===== config.mk =====
export PLATFORM = ihp-sg13g2
export DESIGN_NAME = uart_tx_fifo
export DESIGN_NICKNAME = d
export VERILOG_FILES = /design/src/rtl/uart_tx_fifo.sv
export SDC_FILE = /design/constraint.sdc
export NUM_CORES = 1
export LEC_CHECK = 0
export BUFFER_PORTS_ARGS = -buffer_cell sg13g2_buf_2
export CAP_MARGIN = 25
export CORE_MARGIN = 22
export CORE_UTILIZATION = 55
export CTS_BUF_LIST = sg13g2_buf_2
export CTS_CLUSTER_DIAMETER = 150
export CTS_CLUSTER_SIZE = 7
export DETAILED_ROUTE_END_ITERATION = 10
export PLACE_DENSITY = 0.79
export SYNTH_ARGS = -nofsm -noshare
export SYNTH_HDL_FRONTEND = slang
export SYNTH_SLANG_ARGS = --single-unit

===== constraint.sdc =====
create_clock -name CLK -period 1.3 [get_ports CLK]
set_input_delay 0.065 -clock CLK [delete_from_list [all_inputs] [get_ports CLK]]
set_output_delay 0.065 -clock CLK [all_outputs]
set_load 0.005 [all_outputs]

===== src/rtl/uart_tx_fifo.sv =====
// uart_tx_fifo: FIFO-buffered UART transmitter.
// Words written through WR_EN/WR_DATA queue in a small FIFO. The transmitter
// pops one word whenever it is idle, latches the line configuration with it,
// and shifts out start, data (LSB first), optional parity and one or two stop
// bits. Each bit lasts BAUD_DIV+1 clock cycles.
module uart_tx_fifo #(
  parameter int DATA_WIDTH = 8,
  parameter int FIFO_DEPTH = 8,
  parameter int DIV_WIDTH  = 16
) (
  input  logic                  CLK,
  input  logic                  RST,
  input  logic [DIV_WIDTH-1:0]  BAUD_DIV,
  input  logic                  PAR_EN,
  input  logic                  PAR_TYP,
  input  logic                  STOP2,
  input  logic                  WR_EN,
  input  logic [DATA_WIDTH-1:0] WR_DATA,
  output logic                  FULL,
  output logic                  EMPTY,
  output logic                  OVERFLOW,
  output logic                  TX_OUT,
  output logic                  BUSY
);

  localparam int PTR_W = $clog2(FIFO_DEPTH);
  localparam int CNT_W = PTR_W + 1;
  localparam int IDX_W = $clog2(DATA_WIDTH);
  localparam logic [IDX_W-1:0] LAST_IDX  = IDX_W'(DATA_WIDTH - 1);
  localparam logic [CNT_W-1:0] DEPTH_CNT = CNT_W'(FIFO_DEPTH);

  typedef enum logic [2:0] {
    S_IDLE,
    S_START,
    S_DATA,
    S_PARITY,
    S_STOP
  } state_t;

  // FIFO storage and bookkeeping
  logic [DATA_WIDTH-1:0] r_mem [FIFO_DEPTH];
  logic [PTR_W-1:0]      r_wr_ptr;
  logic [PTR_W-1:0]      r_rd_ptr;
  logic [CNT_W-1:0]      r_count;
  logic                  r_full;
  logic                  r_empty;
  logic                  r_overflow;
  logic [CNT_W-1:0]      w_count_nxt;
  logic                  w_wr;
  logic                  w_pop;

  // Frame registers, loaded when a word is popped
  logic [DATA_WIDTH-1:0] r_shift;
  logic                  r_par_bit;
  logic                  r_par_en;
  logic                  r_stop2;
  logic [DIV_WIDTH-1:0]  r_div;
  logic                  w_shift;

  // Transmitter FSM
  state_t                r_state;
  state_t                w_state_nxt;
  logic [DIV_WIDTH-1:0]  r_tmr;
  logic [DIV_WIDTH-1:0]  w_tmr_nxt;
  logic [IDX_W-1:0]      r_idx;
  logic [IDX_W-1:0]      w_idx_nxt;
  logic                  r_tx;
  logic                  w_tx_nxt;
  logic                  w_bit_end;

  // A write is accepted only when there is room; a pop in the same cycle does not help.
  assign w_wr      = WR_EN & ~r_full;
  assign w_bit_end = (r_tmr == r_div);

  // Occupancy after this cycle's write and pop.
  always_comb begin
    w_count_nxt = r_count;
    case ({w_wr, w_pop})
      2'b10:   w_count_nxt = r_count + CNT_W'(1);
      2'b01:   w_count_nxt = r_count - CNT_W'(1);
      default: w_count_nxt = r_count;
    endcase
  end

  // FIFO storage write port.
  // NOTE: the memory array has no reset; occupancy is tracked by pointers and
  // count, so stale contents are never read and a reset on the array would
  // only prevent it mapping onto RAM.
  always_ff @(posedge CLK) begin
    if (w_wr) begin
      r_mem[r_wr_ptr] <= WR_DATA;
    end
  end

  // FIFO pointers, count, registered flags and overflow pulse.
  // NOTE: all clocked state uses non-blocking assignments so every register
  // samples the pre-edge values of the others, independent of statement order.
  always_ff @(posedge CLK or negedge RST) begin
    if (!RST) begin
      r_wr_ptr   <= '0;
      r_rd_ptr   <= '0;
      r_count    <= '0;
      r_full     <= 1'b0;
      r_empty    <= 1'b1;
      r_overflow <= 1'b0;
    end else begin
      if (w_wr) begin
        r_wr_ptr <= r_wr_ptr + PTR_W'(1);
      end
      if (w_pop) begin
        r_rd_ptr <= r_rd_ptr + PTR_W'(1);
      end
      r_count    <= w_count_nxt;
      r_full     <= (w_count_nxt == DEPTH_CNT);
      r_empty    <= (w_count_nxt == '0);
      r_overflow <= WR_EN & r_full;
    end
  end

  // Frame latch on pop, then shift data right as each data bit completes.
  always_ff @(posedge CLK or negedge RST) begin
    if (!RST) begin
      r_shift   <= '0;
      r_par_bit <= 1'b0;
      r_par_en  <= 1'b0;
      r_stop2   <= 1'b0;
      r_div     <= '0;
    end else if (w_pop) begin
      r_shift   <= r_mem[r_rd_ptr];
      r_par_bit <= (^r_mem[r_rd_ptr]) ^ PAR_TYP;
      r_par_en  <= PAR_EN;
      r_stop2   <= STOP2;
      r_div     <= BAUD_DIV;
    end else if (w_shift) begin
      r_shift   <= r_shift >> 1;
    end
  end

  // FSM state, bit timer, bit index and registered serial output.
  always_ff @(posedge CLK or negedge RST) begin
    if (!RST) begin
      r_state <= S_IDLE;
      r_tmr   <= '0;
      r_idx   <= '0;
      r_tx    <= 1'b1;
    end else begin
      r_state <= w_state_nxt;
      r_tmr   <= w_tmr_nxt;
      r_idx   <= w_idx_nxt;
      r_tx    <= w_tx_nxt;
    end
  end

  // Next state, next line level and pop/shift strobes. The line level is
  // computed for the coming state so TX_OUT changes together with the state.
  // NOTE: every output of this block gets a default first; a path that left
  // one unassigned would infer a latch.
  always_comb begin
    w_state_nxt = r_state;
    w_tmr_nxt   = r_tmr + DIV_WIDTH'(1);
    w_idx_nxt   = r_idx;
    w_tx_nxt    = r_tx;
    w_pop       = 1'b0;
    w_shift     = 1'b0;
    unique case (r_state)
      S_IDLE: begin
        w_tmr_nxt = '0;
        w_tx_nxt  = 1'b1;
        if (!r_empty) begin
          w_pop       = 1'b1;
          w_state_nxt = S_START;
          w_idx_nxt   = '0;
          w_tx_nxt    = 1'b0;
        end
      end
      S_START: begin
        if (w_bit_end) begin
          w_state_nxt = S_DATA;
          w_tmr_nxt   = '0;
          w_tx_nxt    = r_shift[0];
        end
      end
      S_DATA: begin
        if (w_bit_end) begin
          w_tmr_nxt = '0;
          if (r_idx == LAST_IDX) begin
            w_idx_nxt = '0;
            if (r_par_en) begin
              w_state_nxt = S_PARITY;
              w_tx_nxt    = r_par_bit;
            end else begin
              w_state_nxt = S_STOP;
              w_tx_nxt    = 1'b1;
            end
          end else begin
            w_idx_nxt = r_idx + IDX_W'(1);
            w_shift   = 1'b1;
            w_tx_nxt  = r_shift[1];
          end
        end
      end
      S_PARITY: begin
        if (w_bit_end) begin
          w_state_nxt = S_STOP;
          w_tmr_nxt   = '0;
          w_idx_nxt   = '0;
          w_tx_nxt    = 1'b1;
        end
      end
      S_STOP: begin
        if (w_bit_end) begin
          w_tmr_nxt = '0;
          if (r_stop2 && (r_idx == '0)) begin
            w_idx_nxt = IDX_W'(1);
          end else begin
            w_state_nxt = S_IDLE;
            w_tx_nxt    = 1'b1;
          end
        end
      end
      default: begin
        w_state_nxt = S_IDLE;
        w_tx_nxt    = 1'b1;
      end
    endcase
  end

  assign FULL     = r_full;
  assign EMPTY    = r_empty;
  assign OVERFLOW = r_overflow;
  assign TX_OUT   = r_tx;
  assign BUSY     = (r_state != S_IDLE) | ~r_empty;

endmodule

==> After elaboration in Yosys (flattened, before gate mapping) <==
Memory sizes are Yosys's and may differ from the RTL's.
Cells that the tools add are included.
{ "totals": {"regBits": 63, "latch_bits": 0, "mem_bits_rw": 64, "romBits": 0, "inputBits": 30, "out_inout_bits": 5, "word_cells": 94, "mem_count": 1} }
{ "classes": {"n_addsub": 6, "mul": 0, "div_mod_pow": 0, "n_lt_le_gt_ge": 0, "n_eq_ne": 17, "shifts": 0, "n_mux": 37, "n_bitwise": 6, "n_reduce_logical": 12} }
{ "memory_table": {"columns": ["name", "words", "word_bits", "read_ports", "rd_clocked_by_memory_dff", "write_ports", "line", "text"], "rows": [
  ["r_mem", 8, 8, 1, 0, 1, "41", "logic [DATA_WIDTH-1:0] r_mem [FIFO_DEPTH];"]
]} }
{ "op_table": {"columns": ["operator", "n"], "rows": [
  ["3-bit two-way mux", 14],
  ["16-bit case mux with 2 select lines", 1],
  ["16-bit by 1-bit adder with 16-bit output (second input constant)", 1],
  ["16-bit equality test", 1],
  ["16-bit two-way mux", 1],
  ["8-bit two-way mux", 2],
  ["2-bit != test (second input constant)", 8],
  ["1-bit two-way mux", 15],
  ["3-bit case mux with 5 select lines", 1],
  ["3-bit case mux with 4 select lines", 1],
  ["3-bit by 1-bit adder with 3-bit output (second input constant)", 3],
  ["4-bit case mux with 2 select lines", 1],
  ["8-bit parity", 1],
  ["7-bit AND reduction", 1],
  ["3-bit by 2-bit equality test with 1-bit output (second input constant)", 2],
  ["3-bit equality test (second input constant)", 2],
  ["3-bit logical NOT", 2],
  ["6-bit AND reduction", 1],
  ["1-bit case mux with 5 select lines", 1],
  ["5-bit AND reduction", 1],
  ["4-bit by 1-bit adder with 4-bit output (second input constant)", 1],
  ["4-bit equality test (second input constant)", 1],
  ["4-bit logical NOT", 1],
  ["4-bit nonzero test", 1],
  ["12 further kinds", 14]
]} }

==> Longest topological paths before layout <==
Gate-level depths: netlist of the first run.
{ "logic_depth": {"ltp_word": 6, "mapped_depth": 11, "depth_no_buf": 7} }

==> Worst setup path after synthesis of the first run <==
No wires, ideal clock.
{ "synth_timing": {"path_kind": "flip-flop to flip-flop", "from": "register r_tmr[0]", "to": "register r_tmr[15]", "setup_ns": 0.121, "t_arrival_ns": 1.254, "slack_ns": -0.075, "path_stages_with_launch": 12, "n_path_buf": 4, "path_cell_list": "dfrbpq_1 > buf_8 > and4_1 > buf_2 > and4_1 > buf_2 > and2_1 > and2_1 > buf_2 > nand4_1 > xor2_1 > nor2_1"} }
{ "synth_between": {"elab_chain_cells": 3, "word_cells_on_any_way": 4, "cone_classes": "add/sub: 1; eq/ne: 1; mux: 2"} }
{ "synth_lines": {"columns": ["element", "line", "text"], "rows": [
  ["start, declared", "63", "logic [DIV_WIDTH-1:0] r_tmr;"],
  ["start signal, assigned", "148", "r_tmr <= w_tmr_nxt;"],
  ["16-bit by 1-bit adder with 16-bit output / 16-bit equality test (equally long branches)", "160, 73", null],
  ["16-bit two-way mux", null, null],
  ["16-bit case mux with 2 select lines *", "165", "unique case (r_state)"],
  ["named net w_tmr_nxt[15]", "64", "logic [DIV_WIDTH-1:0] w_tmr_nxt;"]
]} }
Mark *: on every way through the listed nets, which the timed path passes. The rest lies on a longest branch.
A chain may end at the register's enable or synchronous reset.

==> Worst setup path in the final report of the first run <==
{ "layout_timing": {"from": "register r_div[4]", "to": "register r_state[0]"} }
{ "layout_between": {"elab_chain_cells": 3, "word_cells_on_any_way": 6, "cone_classes": "eq/ne: 5; reduce/logical: 1"} }
{ "layout_lines": {"columns": ["element", "line", "text"], "rows": [
  ["start, declared", "57", "logic [DIV_WIDTH-1:0] r_div;"],
  ["start signal, assigned", "127", "r_div <= '0;"],
  ["start signal, assigned", "133", "r_div <= BAUD_DIV;"],
  ["16-bit equality test *", "73", "assign w_bit_end = (r_tmr == r_div);"],
  ["2-bit != test (no line)", null, null],
  ["7-bit AND reduction (no line) *", null, null],
  ["end signal, assigned", "147", "r_state <= w_state_nxt;"],
  ["end, declared", "61", "state_t r_state;"]
]} }
Mark *: on every way between the ends. The rest lies on a longest branch, timed or not.

==> key figures, run 1 <==
Power and ir drop
  • Cell internal pwr: about 11 mW
  • Net switching component of the power: around 3.1 mW
  • Leakage power summed over all cells: around 500 nW
  • Power consumption: between 10 and 15 mW
  • Sequential share of power: just under 60%
  • Part of the total power dissipated in the clock network: approximately an eighth
  • Peak VDD IR: ~9500 uV
  • Power per unit of standard cell area: 1043 nW/um^2
  • Share of total power consumed by net switching: 22.36%
  • Combinational share of power: 29.0%

Global routing
  • Total overflow reported by the global router: 0
  • Number of antenna violations at the first check in global routing: 0
  • Number of global-route vias before repair: about 4500
  • Maximum number of pins on one net before global-route repair: 17
  • Wire length of the first global-routing pass: about 29000 um
  • Aggregate global-route resource usage: 7.365%

Drt
  • Router iterations before antenna repair: 5
  • Post-Route WL: between 15000 and 20000 um
  • Total via count in the routed design: ~4200
  • Wire per inst: between 20 and 30 um
  • Initial DRC count: between 150 and 200
  • Detail Route Antenna Nets: 0
  • DRC violation count after routing: 0
  • Detailed-route vias per instance: between 5 and 6

Setup path
  • Arrival time of the worst setup path: roughly 1.6 ns
  • Critical path required time: 1.58 ns
  • Crit-path max FO: 6
  • Top cell family by delay on the critical path: simple AND/OR/NAND/NOR gates
  • Slowest cell on the critical path: dfrbpq_2
  • Critical path launch point type: flop
  • Kind of critical path: reg -> reg
  • Reg-to-reg setup timing slack: -0.05 ns
  • Number of cells on the worst reg-to-reg path: 8
  • Worst path buffer plus inverter count: 1
  • Launch instance of the worst register-to-register path: r_div[4]$_DFFE_PN0P_
  • Terminus of the critical flop-to-flop path: r_state[0]$_DFFE_PN0P_
  • Highest cell delay on the worst timing path: ~0.2 ns
  • Crit-path cells: xnor2_1, nand4_1, nor4_2, buf_4, nand2b_2, a21o_1, nand3b_1, a21oi_1
  • Worst setup EP type: flop

Placed design
  • Placed instance count: 620
  • Placer Congestion: 0.4716
  • Total half-perimeter wirelength after legalization and detailed placement: between 10000 and 15000 um
  • Quantity of I/O buffers inserted on ports: 34

Die
  • Standard-cell row count: 37
  • Well tap count: 0
  • Effective utilization at floorplan: between 50 and 60%
  • Chip Height: 186.2 um
  • Ports: 35
  • Horiz. Die Dim: ~190 um
  • Area of the die: approximately 35000 sq um
  • Core Area: around 20000 sq um

Synthesis
  • Top cells by area, synth: dfrbpq_1 56%, mux2_1 15%, mux4_1 5.5%
  • Register bit count reported by yosys: 127
  • Sequential-to-total area share from yosys stat: a little under three fifths
  • Combined area of all synthesized cells: roughly 11000 sq um
  • Area share of the largest cell type after synthesis: 55.92%
  • Syn avg cell area: 22.66 sq um
  • Multiplexer share of the synthesized area: about 20%
  • XOR/XNOR share of the synthesized area: roughly 6.5%
  • Unique masters post-synth: 33
  • Main combinational cell family by area after synthesis: multiplexers
  • Simple-gate share of the synthesized area: a little under a tenth
  • Most frequently used cell type in the post-synthesis netlist: dfrbpq_1
  • Complex-gate fraction of the synthesized area: roughly 3.2%
  • Cell count after synthesis: roughly 500
  • Yosys warning count: 1
  • Post-synth top cells: 127 x dfrbpq_1, 90 x mux2_1, 37 x xnor2_1, 26 x nor2_1, 24 x nand2_1
  • Cell accounting for the most synthesized area: dfrbpq_1
  • Predominant post-synthesis flop cell: dfrbpq_1

Timing
  • Number of slew-limit violations in the final report: 0
  • Measured slew at the worst slew-check pin: between 0.2 and 0.25 ns
  • Worst clock skew: around 0.013 ns
  • Normalized max-slew margin: between 90% and 100%
  • Number of endpoints failing setup at the final stage: 6
  • Worst path setup slack after routing: -0.05261 ns
  • Max Clock Freq: between 700 and 800 MHz
  • Max-fanout violation count: 1
  • TNS Setup: -0.1650 ns
  • Final-report hold violation count: 0
  • Period utilisation layout: 104.0%
  • Final-layout worst hold slack: between 0.07 and 0.08 ns
  • Shortest clock period the worst path allows after layout: roughly 1.4 ns
  • Setup repair after global routing missed its margin: true

Hold path
  • Min-Delay Endpoint: r_par_bit$_DFFE_PN0P_
  • Worst hold path class: in -> reg
  • Start point of the worst hold path: PAR_TYP
  • Number of stages on the worst hold path: 5

Outcome
  • Failing checks: fanout limit, setup timing
  • Run status: complete, but fails checks

Clocking
  • CTS tree: done
  • Clock edge transition at the registers on the reported setup and hold paths: 0.05 ns
  • CTS H-tree depth: 5
  • Number of sinks on the clock net: 127
  • Clock root buffer: buf_2
  • Insertion delay of the later-clocked pin in the worst-skew pair: slightly above 0.4 ns
  • Clock buffer depth: 3
  • Num CTS Buffers: 49

Finish
  • Post-layout instance count excluding filler cells: 708
  • Final nets: 739
  • Ant. Diodes: 0
  • Number of fill cells: between 800 and 900
  • Share of cells above drive strength 1: between 20 and 25%
  • Layout area overhead: 19.55%

Flow run
  • Reported max-cap violation count: 0
cell families after synthesis:
kind of cell              count (synthesis)
xor gates and xnor gates                 50
buffers and inverters                    53
other                                     1
muxes                                   106
DFF                                     127
and+or+nand+nor                         117
AOI/OAI and AO/OA                        37
worst max path at each step:
stage | from | cells after the start | endpoint
floorplan | r_tmr[0]$_DFF_PN0_ | 8 | r_idx[1]$_DFFE_PN0P_
global placement | r_rd_ptr[0]$_DFFE_PN0P_ | 8 | r_par_bit$_DFFE_PN0P_
detailed placement | r_rd_ptr[0]$_DFFE_PN0P_ | 8 | r_par_bit$_DFFE_PN0P_
CTS | r_tmr[8]$_DFF_PN0_ | 8 | r_state[0]$_DFFE_PN0P_
global route | r_div[10]$_DFFE_PN0P_ | 8 | r_state[0]$_DFFE_PN0P_
finish | r_div[4]$_DFFE_PN0P_ | 8 | r_state[0]$_DFFE_PN0P_
timing repair:
action | in CTS | in global routing
resized for setup | 16 | 25
hold buffers | 28 | 0
pin swaps | 17 | 19
setup buffers | 5 | 7
endpoints found under the setup margin | 21 | 90
endpoints found under the hold margin | 85 | 0
placed cells by master (no fill, tap or decap), types with 15 or more instances in the layout:
cell | netlist | layout
dfrbpq_1 | 127 | 113
buf_2 | 10 | 96
mux2_1 | 90 | 90
tiehi | 1 | 64
buf_1 | 23 | 57
xnor2_1 | 37 | 37
dlygate4sd3_1 | 0 | 28
nand2_1 | 24 | 21
nor2_2 | 1 | 18
mux4_1 | 16 | 16
o21ai_1 | 15 | 15
cell type report:
type	count	area [sq um]	share of cell area, %
Sequential cell	127	6247	46.96
Clock buffer	49	444.5	3.342
Timing Repair Buffer	147	1624	12.21
Inverter	10	54.43	0.4092
Clock inverter	1	5.443	0.04092
Multi-Input combinational cell	310	4462	33.54
Tie cell	64	464.5	3.492
power by group through the flow:
stage | sequential [mW] | clock, mW | combinational [mW]
floorplan | 7.89 | 0 | 3.19
global route | 8.26 | 1.89 | 4.38
finish | 8.15 | 1.69 | 4.03
global placement | 8.15 | 0 | 3.78
CTS | 8.14 | 1.71 | 3.99
detailed placement | 8.19 | 0 | 3.91
per-layer routing:
| layer | wire, um | track usage, % | vias up |
|---|---|---|---|
| Metal1 | - | - | 2170 |
| Metal5 | 40 | 0 | - |
| Metal2 | 10300 | 19.10 | 1926 |
| Metal3 | 7648 | 11.22 | 95 |
| Metal4 | 489 | 0.07934 | 3 |
sequential cells by signal, summed over array words and instances, names as in the netlist:
name,count
r_idx,3
r_shift,8
r_par_en,1
r_mem,64
FULL,1
OVERFLOW,1
r_stop2,1
r_div,16
r_tmr,16
EMPTY,1
TX_OUT,1
r_count,4
r_wr_ptr,3
r_state,3
r_rd_ptr,3
r_par_bit,1
per-stage QoR:
stage               worst slack [ns]  util (%)  area, sq um
floorplan                   -0.04653         -        11640
global placement            -0.03379     61.19        12160
detailed placement          -0.09069     61.19        12160
CTS                         -0.05912     66.28        13170
global route                 -0.1664     66.94        13300
finish                      -0.05261     66.94        13300
worst register-to-register path, stage delays in order (launching register included):
cell      delay (ns)
dfrbpq_2        0.20
xnor2_1         0.11
nand4_1         0.18
nor4_2          0.14
buf_4           0.17
nand2b_2        0.06
a21o_1          0.14
nand3b_1        0.13
a21oi_1         0.09
Power figures use the tool's default switching activity.
==> inputs of run 2 (changes only) <==
--- a/config.mk
+++ b/config.mk
@@ -8,12 +8,11 @@
 export BUFFER_PORTS_ARGS = -buffer_cell sg13g2_buf_2
 export CAP_MARGIN = 25
 export CORE_MARGIN = 22
-export CORE_UTILIZATION = 55
+export CORE_UTILIZATION = 25
 export CTS_BUF_LIST = sg13g2_buf_2
 export CTS_CLUSTER_DIAMETER = 150
 export CTS_CLUSTER_SIZE = 7
 export DETAILED_ROUTE_END_ITERATION = 10
-export PLACE_DENSITY = 0.79
 export SYNTH_ARGS = -nofsm -noshare
 export SYNTH_HDL_FRONTEND = slang
 export SYNTH_SLANG_ARGS = --single-unit
==> key figures, run 2 (synthesized netlist as in run 1, its figures left out) <==
Drt
  • Initial DRC count: 107 (was 199)
  • DRC violation count after routing: 0 (unchanged)
  • Amount of wire on Metal4 after detailed routing: 76 um (was 489 um)
  • Router iterations before antenna repair: 4 (was 5)
  • Routed Metal2 length: 10030 um (was 10300 um)
  • Wire per inst: 25.75 um (was 26.10 um)
  • Routed wl Metal3: 8459 um (was 7648 um)
  • Detailed-route vias per instance: 5.669 (was 5.924)
  • Detail Route Antenna Nets: 0 (unchanged)
  • Total via count in the routed design: 4087 (was 4194)
  • Post-Route WL: 18570 um (was 18480 um)

Die
  • Well tap count: 0 (unchanged)
  • Ports: 35 (unchanged)
  • Effective utilization at floorplan: 25.40% (was 55.99%)
  • Core Area: 43810 sq um (was 19870 sq um)
  • Area of the die: 65000 sq um (was 34680 sq um)
  • Horiz. Die Dim: 255.0 um (was 186.2 um)
  • Chip Height: 255.0 um (was 186.2 um)
  • Standard-cell row count: 55 (was 37)

Clocking
  • Num CTS Buffers: 49 (unchanged)
  • CTS tree: done (unchanged)
  • Insertion delay of the later-clocked pin in the worst-skew pair: 0.41 ns (about the same)
  • Number of sinks on the clock net: 127 (unchanged)
  • Clock edge transition at the registers on the reported setup and hold paths: 0.05 ns (about the same)
  • Clock root buffer: buf_2 (unchanged)
  • CTS H-tree depth: 5 (unchanged)
  • Clock buffer depth: 3 (unchanged)

Global routing
  • GRT Max-Usage Layer: Metal2 (unchanged)
  • Metal3 global-route usage: 6.620% (was 11.22%)
  • Total overflow reported by the global router: 0 (unchanged)
  • Wire length of the first global-routing pass: 29120 um (was 28980 um)
  • Maximum number of pins on one net before global-route repair: 17 (unchanged)
  • Number of antenna violations at the first check in global routing: 0 (unchanged)
  • Routing usage on Metal2: 9.089% (was 19.10%)
  • Aggregate global-route resource usage: 3.868% (was 7.365%)
  • Metal4 Use GR: 0% (was 0.07934%)
  • Number of global-route vias before repair: 4503 (was 4461)

Finish
  • Final nets: 752 (was 739)
  • Layout area overhead: 20.29% (was 19.55%)
  • Area used by multi-input combinational logic: 4458 sq um (was 4462 sq um)
  • Regs by FF count: r_mem (64), r_div (16), r_tmr (16) (unchanged)
  • Post-route cell area: 13380 sq um (was 13300 sq um)
  • Final Util: 30.55% (was 66.94%)
  • Storage cell area: 6238 sq um (was 6247 sq um)
  • Number of fill cells: 2864 (was 898)
  • Most flops, register: r_mem (unchanged)
  • Ant. Diodes: 0 (unchanged)
  • Most used cells in the layout excluding fill and tap cells: 118 x dfrbpq_1, 100 x buf_2, 90 x mux2_1 (was 113 x dfrbpq_1, 96 x buf_2, 90 x mux2_1)
  • Share of cells above drive strength 1: 21.08% (was 22.32%)
  • Post-layout instance count excluding filler cells: 721 (was 708)
  • Most common library cell in the layout ignoring fill and taps: dfrbpq_1 (unchanged)
  • Max reg flops: 64 (unchanged)

Setup path
  • Crit-path max FO: 8 (was 6)
  • Critical path launch point type: flop (unchanged)
  • Worst setup EP type: flop (unchanged)
  • Arrival time of the worst setup path: 1.62 ns (was 1.63 ns)
  • Kind of critical path: reg -> reg (unchanged)
  • Number of cells on the worst reg-to-reg path: 8 (unchanged)
  • Launch instance of the worst register-to-register path: r_rd_ptr[0]$_DFFE_PN0P_ (was r_div[4]$_DFFE_PN0P_)
  • Terminus of the critical flop-to-flop path: r_par_bit$_DFFE_PN0P_ (was r_state[0]$_DFFE_PN0P_)
  • Critical path required time: 1.59 ns (was 1.58 ns)
  • Reg-to-reg setup timing slack: -0.03 ns (was -0.05 ns)

Timing
  • Final-layout worst hold slack: 0.1074 ns (was 0.07695 ns)
  • Period utilisation layout: 102.5% (was 104.0%)
  • Setup repair after global routing missed its margin: true (unchanged)
  • Max Clock Freq: 750.3 MHz (was 739.3 MHz)
  • Worst clock skew: 0.01811 ns (was 0.01320 ns)
  • Number of slew-limit violations in the final report: 0 (unchanged)
  • TNS Setup: -0.05075 ns (was -0.1650 ns)
  • Worst path setup slack after routing: -0.03284 ns (was -0.05261 ns)
  • Final-report hold violation count: 0 (unchanged)
  • Measured slew at the worst slew-check pin: 0.2814 ns (was 0.2359 ns)
  • Normalized max-slew margin: 88.78% (was 90.59%)
  • Max-fanout violation count: 1 (unchanged)
  • Number of endpoints failing setup at the final stage: 3 (was 6)
  • Shortest clock period the worst path allows after layout: 1.333 ns (was 1.353 ns)

Power and ir drop
  • Peak VDD IR: 12650 uV (was 9546 uV)
  • Power per unit of standard cell area: 1036 nW/um^2 (was 1043 nW/um^2)
  • Power consumption: 13.87 mW (about the same)
  • Leakage power summed over all cells: 1973 nW (was 503.1 nW)

Outcome
  • Failing checks: fanout limit, setup timing (unchanged)
  • Run status: complete, but fails checks (unchanged)

Placed design
  • Quantity of I/O buffers inserted on ports: 34 (unchanged)
  • Placed instance count: 633 (was 620)
  • Placer Congestion: 0.5093 (was 0.4716)
  • Placed cell area: 12270 sq um (was 12160 sq um)
  • Dpl ws: -0.08639 ns (was -0.09069 ns)
  • Total half-perimeter wirelength after legalization and detailed placement: 13330 um (was 13010 um)

Hold path
  • Start point of the worst hold path: PAR_TYP (unchanged)
  • Number of stages on the worst hold path: 5 (unchanged)
  • Min-Delay Endpoint: r_par_bit$_DFFE_PN0P_ (unchanged)
  • Worst hold path class: in -> reg (unchanged)

Flow run
  • Reported max-cap violation count: 0 (unchanged)
run 2: final cells by class:
type	count	area share (%)
inverters	10	0.4067
clock buffers	49	3.322
repair buffers	160	12.84
flip-flops and latches	127	46.61
clock inverters	1	0.04067
multi-input cells	310	33.31
tie cells	64	3.471
run 2: timing repair:
item                                    in CTS  in global routing
endpoints found under the setup margin      22                 75
hold buffers                                28                  0
pin swaps                                    7                 24
setup buffers                                4                  6
gates cloned                                 0                  0
endpoints found under the hold margin       87                  0
resized for setup                           10                 24
run 2: worst max-delay path: stages (launching register included):
cell and delay, ns:
dfrbpq_2 0.20, buf_8 0.10, mux4_1 0.23, mux2_1 0.14
xnor2_1 0.12, xnor2_1 0.11, xnor2_1 0.11, xnor2_1 0.10
mux2_1 0.11
run 2: per-layer routing:
layer / up-vias / part of all wire [%]
Metal1: 2200 / -
Metal2: 1857 / 54
Metal3: 30 / 46
Metal4: 0 / 0.41
Metal5: - / 0
run 2: how the worst max path moves through the flow:
stage,start,endpoint,cells after the start,slack (ns)
floorplan,r_tmr[0]$_DFF_PN0_,r_idx[1]$_DFFE_PN0P_,8,-0.05
global placement,r_rd_ptr[0]$_DFFE_PN0P_,r_par_bit$_DFFE_PN0P_,8,-0.05
detailed placement,r_rd_ptr[0]$_DFFE_PN0P_,r_par_bit$_DFFE_PN0P_,8,-0.09
CTS,r_rd_ptr[0]$_DFFE_PN0P_,r_par_bit$_DFFE_PN0P_,8,-0.05
global route,r_rd_ptr[0]$_DFFE_PN0P_,r_par_bit$_DFFE_PN0P_,8,-0.11
finish,r_rd_ptr[0]$_DFFE_PN0P_,r_par_bit$_DFFE_PN0P_,8,-0.03
run 2: power breakdown:
group / internal, mW / switching, mW
combinational: 2.56 / 1.46
clock: 0.740 / 0.982
sequential: 7.46 / 0.663
total: 10.8 / 3.10
==> inputs of run 3 (changes only) <==
==> constraint.sdc (replaced) <==
create_clock -name CLK -period 1.2 [get_ports CLK]
set_input_delay 0 -clock CLK [delete_from_list [all_inputs] [get_ports CLK]]
set_output_delay 0 -clock CLK [all_outputs]
set_load 0.005 [all_outputs]
==> key figures, run 3 (synthesized netlist as in run 1, its figures left out) <==
Outcome
  • Run status: complete, but fails checks (unchanged)
  • Failing checks: fanout limit, setup timing (unchanged)

Timing
  • Shortest clock period the worst path allows after layout: 1.349 ns (was 1.333 ns)
  • Number of slew-limit violations in the final report: 0 (unchanged)
  • Measured slew at the worst slew-check pin: 0.2303 ns (was 0.2814 ns)
  • Setup repair after global routing missed its margin: true (unchanged)
  • Max-fanout violation count: 1 (unchanged)
  • Final-report hold violation count: 0 (unchanged)
  • Number of endpoints failing setup at the final stage: 31 (was 3)
  • Normalized max-slew margin: 90.82% (was 88.78%)
  • TNS Setup: -3.161 ns (was -0.05075 ns)
  • Period utilisation layout: 112.4% (was 102.5%)
  • Final-layout worst hold slack: 0.1294 ns (was 0.1074 ns)
  • Max Clock Freq: 741.3 MHz (was 750.3 MHz)
  • Worst path setup slack after routing: -0.1490 ns (was -0.03284 ns)
  • Worst clock skew: 0.02301 ns (was 0.01811 ns)

Power and ir drop
  • Power per unit of standard cell area: 1110 nW/um^2 (was 1036 nW/um^2)
  • Share of total power consumed by net switching: 22.45% (was 22.38%)
  • Net switching component of the power: 3.417 mW (was 3.104 mW)
  • Peak VDD IR: 17770 uV (was 12650 uV)
  • Part of the total power dissipated in the clock network: 12.4% (about the same)
  • Leakage power summed over all cells: 1964 nW (was 1973 nW)
  • Power consumption: 15.22 mW (was 13.87 mW)
  • Combinational share of power: 30.1% (was 29.0%)
  • Sequential share of power: 57.5% (was 58.6%)
  • Cell internal pwr: 11.81 mW (was 10.76 mW)

Die
  • Well tap count: 0 (unchanged)
  • Effective utilization at floorplan: 25.40% (unchanged)
  • Standard-cell row count: 55 (unchanged)
  • Area of the die: 65000 sq um (unchanged)
  • Ports: 35 (unchanged)
  • Core Area: 43810 sq um (unchanged)
  • Horiz. Die Dim: 255.0 um (unchanged)
  • Chip Height: 255.0 um (unchanged)

Global routing
  • Number of antenna violations at the first check in global routing: 0 (unchanged)
  • Aggregate global-route resource usage: 3.885% (was 3.868%)
  • Total overflow reported by the global router: 0 (unchanged)
  • Maximum number of pins on one net before global-route repair: 17 (unchanged)
  • Wire length of the first global-routing pass: 28990 um (was 29120 um)
  • Number of global-route vias before repair: 4461 (was 4503)

Placed design
  • Placed instance count: 648 (was 633)
  • Quantity of I/O buffers inserted on ports: 34 (unchanged)
  • Total half-perimeter wirelength after legalization and detailed placement: 13060 um (was 13330 um)
  • Placer Congestion: 0.5124 (was 0.5093)
  • Dpl ws: -0.1997 ns (was -0.08639 ns)
  • Placed cell area: 12530 sq um (was 12270 sq um)

Setup path
  • Arrival time of the worst setup path: 1.65 ns (was 1.62 ns)
  • Number of cells on the worst reg-to-reg path: 8 (unchanged)
  • Worst setup EP type: flop (unchanged)
  • Top cell family by delay on the critical path: multiplexers (unchanged)
  • Highest cell delay on the worst timing path: 0.24 ns (was 0.23 ns)
  • Terminus of the critical flop-to-flop path: r_par_bit$_DFFE_PN0P_ (unchanged)
  • Crit-path cells: buf_8, mux4_1, mux2_1, xor2_1, xnor2_1, xnor2_1, xnor2_1, mux2_1 (was buf_8, mux4_1, mux2_1, xnor2_1, xnor2_1, xnor2_1, xnor2_1, mux2_1)
  • Slowest cell on the critical path: mux4_1 (unchanged)
  • Reg-to-reg setup timing slack: -0.15 ns (was -0.03 ns)
  • Critical path required time: 1.50 ns (was 1.59 ns)
  • Critical Path Stages: 8 (unchanged)
  • Kind of critical path: reg -> reg (unchanged)
  • Launch instance of the worst register-to-register path: r_rd_ptr[2]$_DFFE_PN0P_ (was r_rd_ptr[0]$_DFFE_PN0P_)
  • Worst path buffer plus inverter count: 1 (unchanged)
  • Critical path launch point type: flop (unchanged)
  • Crit-path max FO: 7 (was 8)
  • Library cell appearing most often on the critical path: xnor2_1 (unchanged)

Finish
  • Post-layout instance count excluding filler cells: 740 (was 721)
  • Most used cells in the layout excluding fill and tap cells: 117 x dfrbpq_1, 99 x buf_2, 90 x mux2_1 (was 118 x dfrbpq_1, 100 x buf_2, 90 x mux2_1)
  • Most flops, register: r_mem (unchanged)
  • Ant. Diodes: 0 (unchanged)
  • Final Util: 31.30% (was 30.55%)
  • Max reg flops: 64 (unchanged)
  • Post-route cell area: 13710 sq um (was 13380 sq um)
  • Share of cells above drive strength 1: 23.38% (was 21.08%)
  • Final nets: 770 (was 752)
  • Layout area overhead: 23.24% (was 20.29%)
  • Regs by FF count: r_mem (64), r_div (16), r_tmr (16) (unchanged)
  • Most common library cell in the layout ignoring fill and taps: dfrbpq_1 (unchanged)

Hold path
  • Number of stages on the worst hold path: 3 (was 5)
  • Start point of the worst hold path: WR_EN (was PAR_TYP)
  • Worst hold path class: in -> reg (unchanged)
  • Min-Delay Endpoint: OVERFLOW$_DFF_PN0_ (was r_par_bit$_DFFE_PN0P_)

Clocking
  • Number of sinks on the clock net: 127 (unchanged)
  • Clock buffer depth: 3 (unchanged)
  • CTS H-tree depth: 5 (unchanged)
  • Clock edge transition at the registers on the reported setup and hold paths: 0.05 ns (about the same)
  • Clock root buffer: buf_2 (unchanged)
  • CTS tree: done (unchanged)
  • Insertion delay of the later-clocked pin in the worst-skew pair: 0.42 ns (was 0.41 ns)
  • Num CTS Buffers: 49 (unchanged)

Drt
  • Amount of wire on Metal4 after detailed routing: 217 um (was 76 um)
  • Router iterations before antenna repair: 4 (unchanged)
  • Detail Route Antenna Nets: 0 (unchanged)
  • Routed Metal2 length: 9587 um (was 10030 um)
  • Initial DRC count: 93 (was 107)
  • Wire per inst: 24.85 um (was 25.75 um)
  • Routed wl Metal3: 8587 um (was 8459 um)
  • DRC violation count after routing: 0 (unchanged)
  • Detailed-route vias per instance: 5.459 (was 5.669)
  • Post-Route WL: 18390 um (was 18570 um)
  • Total via count in the routed design: 4040 (was 4087)

Flow run
  • Reported max-cap violation count: 0 (unchanged)
run 3: changes by cell type in the layout (fill, tap and decap cells not counted), moves of 2 or more:
cell     change
buf_4        +4
nor3_2       +2
a21oi_1      -3
buf_1        +9
nor3_1       -2
nand2_1      -5
buf_8        +6
nand2_2      +5
a21oi_2      +3
run 3: final cells by class:
| cell class | count | area, sq um |
|---|---|---|
| Timing Repair Buffer | 178 | 1981 |
| Fill cell | 2829 | 30100 |
| Multi-Input combinational cell | 310 | 4512 |
| Clock buffer | 50 | 453.6 |
| Sequential cell | 127 | 6240 |
| Tie cell | 64 | 464.5 |
| Clock inverter | 1 | 5.443 |
| Inverter | 10 | 54.43 |
run 3: how the worst max path moves through the flow:
stage                            start                    end  slack (ns)
2_1_floorplan       r_tmr[0]$_DFF_PN0_   r_idx[1]$_DFFE_PN0P_       -0.15
3_3_place_gp   r_rd_ptr[0]$_DFFE_PN0P_  r_par_bit$_DFFE_PN0P_       -0.20
3_5_place_dp   r_rd_ptr[0]$_DFFE_PN0P_  r_par_bit$_DFFE_PN0P_       -0.20
4_1_cts           r_div[4]$_DFFE_PN0P_   r_idx[2]$_DFFE_PN0P_       -0.16
5_1_grt        r_rd_ptr[0]$_DFFE_PN0P_  r_par_bit$_DFFE_PN0P_       -0.21
6_report       r_rd_ptr[2]$_DFFE_PN0P_  r_par_bit$_DFFE_PN0P_       -0.15
run 3: worst min-delay path, stage by stage:
cell	delay, ns
dlygate4sd3_1	0.36
buf_2	0.08
and2_1	0.06
run 3: routing by layer:
layer	vias up	GRT usage, %	share of wire [%]
Metal1	2233	-	-
Metal2	1776	8.995	52
Metal3	31	6.750	47
Metal4	0	0	1.2
Metal5	-	0	0
run 3: repair_timing:
item | in CTS | in global routing
endpoints found under the setup margin | 37 | 52
hold buffers | 28 | 1
pin swaps | 8 | 21
hold endpoints to repair | 92 | 1
gates resized for setup | 17 | 24
setup buffers | 3 | 9
run 3: power by group through the flow:
stage	combinational (mW)	sequential, mW	clock [mW]
2_1_floorplan	3.47	8.55	0
3_3_place_gp	4.37	8.82	0
3_5_place_dp	4.40	8.83	0
4_1_cts	4.54	8.77	1.93
5_1_grt	4.95	8.90	2.15
6_report	4.58	8.76	1.89
